File: config.mk
export PLATFORM = ihp-sg13g2
export DESIGN_NAME = serial_pattern_tx
export DESIGN_NICKNAME = d
export VERILOG_FILES = /design/src/rtl/serial_tx_pkg.sv /design/src/rtl/bit_period_counter.sv /design/src/rtl/serial_pattern_tx.sv
export SDC_FILE = /design/constraint.sdc
export NUM_CORES = 1
export LEC_CHECK = 0
export CELL_PAD_IN_SITES_DETAIL_PLACEMENT = 1
export CELL_PAD_IN_SITES_GLOBAL_PLACEMENT = 2
export CORE_UTILIZATION = 35
export DETAILED_ROUTE_END_ITERATION = 8
export DONT_BUFFER_PORTS = 1
export MAX_ROUTING_LAYER = Metal4
export PLACE_DENSITY = 0.75
export SYNTH_ARGS = -nofsm -noshare
export SYNTH_HDL_FRONTEND = slang
export SYNTH_SLANG_ARGS = --single-unit
File: constraint.sdc
create_clock -name clk -period 0.94 [get_ports clk]
set_clock_uncertainty 0.05 [all_clocks]
set_input_delay 0.047 -clock clk [delete_from_list [all_inputs] [get_ports clk]]
set_output_delay 0.047 -clock clk [all_outputs]
set_load 0.02 [all_outputs]
File: src/rtl/serial_tx_pkg.sv
// Shared types and helpers for the serial pattern transmitter.
// Sizes the length field and clamps requested lengths to the pattern register.
package serial_tx_pkg;

  typedef enum logic [1:0] {
    IDLE,
    SHIFT,
    DONE
  } tx_state_t;

  function automatic int len_w(input int width);
    return $clog2(width + 1);
  endfunction

  // A request longer than the register sends the whole register.
  function automatic int clamp_len(input int len, input int width);
    return (len > width) ? width : len;
  endfunction

endpackage

File: src/rtl/bit_period_counter.sv
// Bit-period timer: pulses tick on the last clock of each enabled bit period.
// Counts down from BIT_CYCLES-1 and reloads itself on terminal count.
module bit_period_counter #(
  parameter int BIT_CYCLES = 1
) (
  input  logic clk,
  input  logic reset,
  input  logic clear,
  input  logic en,
  output logic tick
);

  if (BIT_CYCLES == 1) begin : g_single
    logic unused_inputs;
    assign unused_inputs = ^{clk, reset, clear};
    assign tick          = en;
  end else begin : g_count
    localparam int CW = $clog2(BIT_CYCLES);
    localparam logic [CW-1:0] LOAD = CW'(BIT_CYCLES - 1);

    logic [CW-1:0] cnt_q, cnt_d;

    always_comb begin
      cnt_d = cnt_q;
      if (clear) begin
        cnt_d = LOAD;
      end else if (en) begin
        cnt_d = (cnt_q == '0) ? LOAD : cnt_q - CW'(1);
      end
    end

    always_ff @(posedge clk) begin
      if (reset) begin
        cnt_q <= LOAD;
      end else begin
        cnt_q <= cnt_d;
      end
    end

    assign tick = en && (cnt_q == '0);
  end

endmodule

File: src/rtl/serial_pattern_tx.sv
// Serial pattern transmitter: takes a parallel pattern over valid/ready and
// shifts its low len_in bits MSB-first onto p1, ending each frame with a done pulse.
module serial_pattern_tx
  import serial_tx_pkg::*;
#(
  parameter int   WIDTH      = 8,
  parameter int   BIT_CYCLES = 1,
  parameter logic IDLE_LEVEL = 1'b0
) (
  input  logic                       clk,
  input  logic                       reset,
  input  logic [WIDTH-1:0]           data_in,
  input  logic [len_w(WIDTH)-1:0]    len_in,
  input  logic                       valid,
  output logic                       ready,
  output logic                       p1,
  output logic                       busy,
  output logic                       done
);

  localparam int LEN_W = len_w(WIDTH);

  tx_state_t        state_q, state_d;
  logic [WIDTH-1:0] shreg_q, shreg_d;
  logic [LEN_W-1:0] bitcnt_q, bitcnt_d;
  logic [LEN_W-1:0] len_c;
  logic             p1_q, p1_d;
  logic             busy_q, busy_d;
  logic             done_q, done_d;
  logic             accept;
  logic             period_clear;
  logic             period_en;
  logic             tick;

  assign ready  = (state_q == IDLE) && !reset;
  assign accept = valid && ready;
  assign len_c  = LEN_W'(clamp_len(int'(len_in), WIDTH));

  bit_period_counter #(
    .BIT_CYCLES(BIT_CYCLES)
  ) u_period (
    .clk  (clk),
    .reset(reset),
    .clear(period_clear),
    .en   (period_en),
    .tick (tick)
  );

  always_comb begin
    state_d      = state_q;
    shreg_d      = shreg_q;
    bitcnt_d     = bitcnt_q;
    period_clear = 1'b0;
    period_en    = 1'b0;

    unique case (state_q)
      IDLE: begin
        if (accept) begin
          // Left-align so the first bit to send always sits at the MSB.
          shreg_d      = data_in << (WIDTH - int'(len_c));
          bitcnt_d     = len_c;
          period_clear = 1'b1;
          state_d      = (len_c == '0) ? DONE : SHIFT;
        end
      end
      SHIFT: begin
        period_en = 1'b1;
        if (tick) begin
          shreg_d  = shreg_q << 1;
          bitcnt_d = bitcnt_q - LEN_W'(1);
          if (bitcnt_q == LEN_W'(1)) begin
            state_d = DONE;
          end
        end
      end
      DONE: begin
        state_d = IDLE;
      end
      default: begin
        state_d = IDLE;
      end
    endcase

    // Outputs are registered from the next state so they line up with it.
    p1_d   = (state_d == SHIFT) ? shreg_d[WIDTH-1] : IDLE_LEVEL;
    busy_d = (state_d != IDLE);
    done_d = (state_d == DONE);
  end

  always_ff @(posedge clk) begin
    if (reset) begin
      state_q  <= IDLE;
      shreg_q  <= '0;
      bitcnt_q <= '0;
      p1_q     <= IDLE_LEVEL;
      busy_q   <= 1'b0;
      done_q   <= 1'b0;
    end else begin
      state_q  <= state_d;
      shreg_q  <= shreg_d;
      bitcnt_q <= bitcnt_d;
      p1_q     <= p1_d;
      busy_q   <= busy_d;
      done_q   <= done_d;
    end
  end

  assign p1   = p1_q;
  assign busy = busy_q;
  assign done = done_q;

endmodule

==> results.py, run 1 <==
metrics = {
    "sta": {
        "hold_violations": 0,
        "whs_ns": 0.0154,
        "timing.final.ws_setup_ns": -0.0258,
        "min_period_over_period": 1.03,
        "rsz0062_at_grt": "yes",
        "min_period_ns": 0.966,
        "drv_fanout": 1,
        "fmax_mhz": 1040,
        "drv_slew": 0,
        "setup_viol": 7,
        "worstMarginPinSlew_ns": 0.323,
        "max-slew-margin-rel": 0.871,
    },
    "clock_network": {
        "clk_latency_ns": 0.19,
        "cts_root_buf": "buf_4",
        "numCtsBuffers": 5,
        "cts_max_level": 2,
        "path_clk_slew_ns": 0.04,
        "clkSinkCount": 16,
        "cts_tree": "built",
        "cts_buffer_depth": 2,
    },
    "setup_path": {
        "worstSetupEndpointType": "flip-flop",
        "arrival_ns": 0.96,
        "cp-start-kind": "flip-flop",
        "reg2reg_slack_ns": -0.03,
        "path_class": "flip-flop to flip-flop",
        "cp.required_ns": 0.93,
        "cp_max_fo": 7,
    },
    "floorplanning": {
        "num_tap_cells": 0,
        "top_level_ports": 19,
        "rows": 19,
        "dieArea_um2": 12500,
        "start_util": 0.378,
        "core-area_um2": 5480,
        "die_w_um": 112,
        "die_y_um": 112,
    },
    "job": {
        "maxCapViolCount": 0,
    },
    "place": {
        "port-buffer-count": 0,
        "place_hpwl_um": 3740,
        "gp_congestion": 0.554,
    },
    "global_route": {
        "grt_usage": 0.0758,
        "grt_start_max_net_pins": 19,
        "grt_overflow": 0,
        "grt_pass1_vias": 1190,
        "antenna_found_initial": 0,
        "grt_pass1_wl_um": 7520,
    },
    "drt": {
        "drtPass1Iterations": 4,
        "topRoutingLayerUsed": "Metal4",
        "drc": 0,
        "drt_wl_total_um": 4760,
        "drt_iter0_markers": 90,
        "ant_nets": 0,
        "wire_per_inst_um": 24.9,
        "wl_metal2_um": 2810,
        "viasPerCell": 6.02,
        "dr_wl_metal4_um": 65,
        "vias": 1149,
        "wl_metal3_um": 1880,
    },
    "cells_and_area": {
        "nFillCells": 409,
        "num_antenna_cells": 0,
        "seqCellArea_um2": 787,
        "drive_above_1_share": 0.136,
        "multi_input_area_um2": 1150,
        "area_growth_pct": 19.4,
        "layout.nets": 205,
        "final_cell_mix": "22 x nor2_1, 20 x buf_1, 16 x tiehi",
        "final_common_cell": "nor2_1",
    },
    "min_path": {
        "min_path_type": "input port to flip-flop",
    },
    "power_and_ir_drop": {
        "intPower_mw": 1.33,
        "switching_power_mw": 0.335,
        "powerDensity_nw_per_um2": 673,
        "p_leak_nw": 178,
        "finalPower_mw": 1.66,
        "peakVddDrop_mv": 3.38,
        "pwr-share-comb": 0.157,
        "switching_share": 0.201,
        "power.clock.fraction": 0.241,
        "seqPwrFrac": 0.602,
    },
    "yosys": {
        "synthXorXnorAreaFrac": 0.00701,
        "synth_warnings": 1,
        "yosys.area_share.simple": 0.285,
        "synth.avg_cell_area_um2": 13.8,
        "syn_area_um2": 2070,
        "synth_comb_area_leader": "simple AND/OR/NAND/NOR gates",
        "seq_area_frac_synth": 0.379,
        "yosys_register_bits": 16,
        "ys_types": 29,
        "synth_compound_gate_area_share": 0.223,
        "synthMuxAreaShare": 0.0175,
        "synthCells": 150,
    },
    "outcome": {
        "status": "complete, but fails checks",
        "violations": "fanout limit, setup timing",
    },
}
cell usage after synthesis:
master    number  area (um^2)
a21o_1         3         38.1
a21oi_1        8         72.6
a221oi_1      11          160
a22oi_1        5         54.2
and2_1         3         27.2
and3_1         2         25.4
buf_1          2         14.5
buf_2          4         36.3
buf_4          1         14.5
buf_8          2         47.2
dfrbpq_1      16          784
inv_1         12         65.3
mux2_1         2         36.3
nand2_1        6         43.5
nand2_2        1         10.9
nand2b_1       9         81.6
nand3_1        4         36.3
nand3b_1       1         12.7
nor2_1        23          167
nor2_2         2         21.8
nor2b_1        2         18.1
nor2b_2        1         12.7
nor3_1         5         45.4
nor3_2         1         16.3
nor4_1         4         43.5
o21ai_1       15          136
or2_1          3         27.2
tiehi          1         7.26
xnor2_1        1         14.5
registers in the layout, indices dropped and copies added, names as in the netlist:
register and cells:
p1 1, state_q 2, bitcnt_q 4, busy 1, shreg_q 8
metrics by stage:
step           instances  utilization  setup TNS (ns)  setup slack [ns]  cell area, um^2
2_1_floorplan        165            -               0           0.00480             2180
3_3_place_gp         173        0.401         -0.0705           -0.0338             2200
3_5_place_dp         173        0.401          -0.426           -0.0856             2200
4_1_cts              184        0.426          -0.104           -0.0267             2330
5_1_grt              191        0.451           -1.02            -0.107             2470
6_report             191        0.451         -0.0892           -0.0258             2470
power by group through the flow:
| stage | Combinational (mW) | Sequential (mW) | Clock, mW |
|---|---|---|---|
| floorplan | 0.187 | 1.00 | 0 |
| global placement | 0.212 | 1.01 | 0 |
| detailed placement | 0.216 | 1.01 | 0 |
| CTS | 0.226 | 1.00 | 0.412 |
| global route | 0.292 | 1.00 | 0.451 |
| finish | 0.262 | 1.00 | 0.400 |
per-layer routing:
layer   vias to the layer above  track usage
Metal2                      525        0.146
Metal4                        0            0
Metal1                      604            -
Metal5                        -            -
Metal3                       20       0.0803
kinds of logic (layout without fill, tap and decap cells):
group	Yosys count	count (layout)
XOR/XNOR	1	1
AO/OA/AOI/OAI	42	42
AND/OR/NAND/NOR	67	67
multiplexers	2	2
flip-flops	16	16
other	1	16
buffers and inverters	21	47
worst paths after layout:
check,from,end,cells past startpoint
hold reg to reg,shreg_q[0]$_SDFFE_PP0P_,shreg_q[0]$_SDFFE_PP0P_,2
setup / recovery,state_q[0]$_SDFF_PP0_,bitcnt_q[3]$_SDFFE_PP0P_,7
setup reg to reg,state_q[0]$_SDFF_PP0_,bitcnt_q[3]$_SDFFE_PP0P_,7
hold / removal,len_in[2],state_q[1]$_SDFF_PP0_,3
worst max-delay path: stages (launching register included):
cell and delay, ns:
dfrbpq_2 0.21, nor2_2 0.07, nand2_2 0.07, buf_1 0.10, buf_8 0.09, nand2_1 0.05, a21oi_2 0.06, nor4_2 0.12
layout make-up:
cell class / count / share of cell area
multi-input cells: 112 / 0.465
clock buffers: 8 / 0.0382
repair buffers: 27 / 0.104
tie cells: 16 / 0.0470
flip-flops and latches: 16 / 0.319
inverters: 12 / 0.0264
timing repair:
item,4_1_cts,5_1_grt
setup buffers,3,3
pin swaps,9,7
hold endpoints to repair,16,16
resized for setup,5,10
setup endpoints to repair,11,15
Power figures use the tool's default switching activity.
==> run 2, diff against run 1 <==
--- a/config.mk
+++ b/config.mk
@@ -5,13 +5,14 @@
 export SDC_FILE = /design/constraint.sdc
 export NUM_CORES = 1
 export LEC_CHECK = 0
-export CELL_PAD_IN_SITES_DETAIL_PLACEMENT = 1
-export CELL_PAD_IN_SITES_GLOBAL_PLACEMENT = 2
-export CORE_UTILIZATION = 35
+export CELL_PAD_IN_SITES_DETAIL_PLACEMENT = 0
+export CELL_PAD_IN_SITES_GLOBAL_PLACEMENT = 1
+export CORE_UTILIZATION = 43
 export DETAILED_ROUTE_END_ITERATION = 8
 export DONT_BUFFER_PORTS = 1
 export MAX_ROUTING_LAYER = Metal4
 export PLACE_DENSITY = 0.75
+export SLEW_MARGIN = 10
 export SYNTH_ARGS = -nofsm -noshare
 export SYNTH_HDL_FRONTEND = slang
 export SYNTH_SLANG_ARGS = --single-unit
==> run 2 against run 1 <==
Global-route usage grew 0.30 points; clock-buffer cell count unchanged; critical path type unchanged; highest routed layer unchanged; first-iteration DRC count down 42%; die area fell by 13%; largest power group unchanged; cell area decreased by 1.5%; register-to-register slack got worse by 0.04 ns; clock power shrank 26%; sequential power is essentially flat; combinational power shrank 2%; the flow finishes with violations (hold timing, setup timing).
==> results.py, run 2 (synthesized netlist as in run 1, its figures left out) <==
metrics = {
    "outcome": {
        "status": "complete, but fails checks",
        "violations": "hold timing, setup timing",
    },
    "sta": {
        "whs_ns": -0.152,
        "drv_fanout": 0,
        "timing.final.ws_setup_ns": -0.0631,
        "rsz0062_at_grt": "yes",
        "worstMarginPinSlew_ns": 0.221,
        "min_period_over_period": 1.07,
        "min_period_ns": 1.00,
        "drv_slew": 0,
        "setup_viol": 5,
        "max-slew-margin-rel": 0.912,
        "hold_violations": 16,
        "fmax_mhz": 997,
    },
    "setup_path": {
        "cp.required_ns": 0.94,
        "cp_max_fo": 6,
        "cpPeakStageDelay_ns": 0.21,
        "path_cells": "nor2_2 > nand2_2 > buf_1 > nor3_2 > a221oi_1 > nor3_1",
        "cp.buffers_inverters": 1,
        "critPathLaunch": "state_q[0]$_SDFF_PP0_",
        "worstReg2RegStart": "state_q[0]$_SDFF_PP0_",
        "worst_path_dominant_cell_family": "simple AND/OR/NAND/NOR gates",
        "path_class": "flip-flop to flip-flop",
        "worstSetupEndpointType": "flip-flop",
        "cp-start-kind": "flip-flop",
        "arrival_ns": 1.01,
        "crit_slowest_cell": "dfrbpq_2",
    },
    "cells_and_area": {
        "num_antenna_cells": 0,
        "final_common_cell": "nor2_1",
        "largest_register_ff_count": 8,
        "reg_top3": "shreg_q x8, bitcnt_q x4, state_q x2",
        "area_growth_pct": 17.5,
        "final_cell_mix": "22 x nor2_1, 21 x buf_1, 16 x tiehi",
        "drive_above_1_share": 0.153,
        "final_cells": 189,
        "regMostFlops": "shreg_q",
        "layout.nets": 203,
    },
    "power_and_ir_drop": {
        "seqPwrFrac": 0.643,
        "pwr-share-comb": 0.165,
        "peakVddDrop_mv": 3.52,
        "p_leak_nw": 132,
        "switching_share": 0.203,
        "intPower_mw": 1.24,
        "switching_power_mw": 0.315,
        "powerDensity_nw_per_um2": 638,
        "power.clock.fraction": 0.192,
    },
    "global_route": {
        "grt_overflow": 0,
        "grt_pass1_wl_um": 6700,
        "grt_usage": 0.0788,
        "antenna_found_initial": 0,
        "grt_util_metal4": 0.000893,
        "use_metal3": 0.0831,
        "grt_busiest_layer": "Metal2",
        "use_metal2": 0.151,
        "grt_start_max_net_pins": 19,
        "grt_pass1_vias": 1110,
    },
    "drt": {
        "viasPerCell": 5.99,
        "drc": 0,
        "vias": 1133,
        "drt_wl_total_um": 4400,
        "drtPass1Iterations": 4,
        "dr_wl_metal4_um": 233,
        "wire_per_inst_um": 23.3,
        "wl_metal2_um": 2410,
        "ant_nets": 0,
        "drt_iter0_markers": 52,
        "wl_metal3_um": 1760,
    },
    "place": {
        "place_hpwl_um": 3280,
        "dpl.cell_count": 172,
        "port-buffer-count": 0,
        "gp_congestion": 0.563,
        "dp_slack_ns": -0.0820,
    },
    "clock_network": {
        "cts_tree": "built",
        "cts_root_buf": "buf_2",
        "clkSinkCount": 16,
        "numCtsBuffers": 5,
        "clk_latency_ns": 0.19,
        "cts_buffer_depth": 2,
        "cts_max_level": 2,
        "path_clk_slew_ns": 0.06,
    },
    "min_path": {
        "hp-start": "reset",
        "min_path_type": "input port to flip-flop",
    },
    "floorplanning": {
        "die_y_um": 104,
        "die_w_um": 104,
        "dieArea_um2": 10900,
        "core-area_um2": 4440,
        "num_tap_cells": 0,
        "start_util": 0.466,
        "top_level_ports": 19,
        "rows": 17,
    },
    "job": {
        "maxCapViolCount": 0,
    },
}
[run 2: cell count changes in the layout (fill, tap and decap cells not counted)]
cell           previous run  this run
buf_2                     5         9
buf_1                    20        21
nand2_1                   5         4
a21oi_1                   6         5
dlygate4sd3_1             4         0
buf_4                     5         0
nand2_2                   2         3
a21oi_2                   2         3
buf_8                     1         3
[run 2: per-layer routing]
metal   vias up  part of all wire
Metal1      600                 -
Metal2      493              0.55
Metal3       40              0.40
Metal4        0             0.053
Metal5        -                 0
[run 2: final timing paths]
path                             endpoint  slack (ns)  depth (start not counted)
setup / recovery            p1$_SDFF_PP0_       -0.06                          6
hold / removal    shreg_q[2]$_SDFFE_PP0P_       -0.15                          1
setup reg to reg            p1$_SDFF_PP0_       -0.06                          6
hold reg to reg   shreg_q[4]$_SDFFE_PP0P_        0.26                          2
[run 2: timing repair]
action / CTS / global route
resized for setup: 4 / 15
setup endpoints to repair: 11 / 13
setup buffers: 3 / 10
endpoints found under the hold margin: 16 / 16
pin swaps: 3 / 17
[run 2: power by group through the flow]
stage	sequential [mW]	combinational (mW)	clock, mW
finish	0.998	0.257	0.297
global route	1.00	0.286	0.338
CTS	0.997	0.216	0.305
detailed placement	1.01	0.210	0
global placement	1.01	0.208	0
floorplan	1.00	0.187	0
[run 2: area by class of cell]
cell class,count,area [um^2]
fill,269,2010
multi-input combinational,112,1160
sequential,16,787
timing repair buffer,25,238
tie,16,116
clock buffer,8,67.1
inverter,12,65.3
[run 2: per-stage QoR]
stage	util	power, mW	instance area [um^2]	setup TNS (ns)
floorplan	-	1.19	2180	0
global placement	0.493	1.22	2190	-0.0711
detailed placement	0.493	1.22	2190	-0.199
CTS	0.516	1.52	2290	-0.0790
global route	0.548	1.62	2430	-0.891
finish	0.548	1.55	2430	-0.226
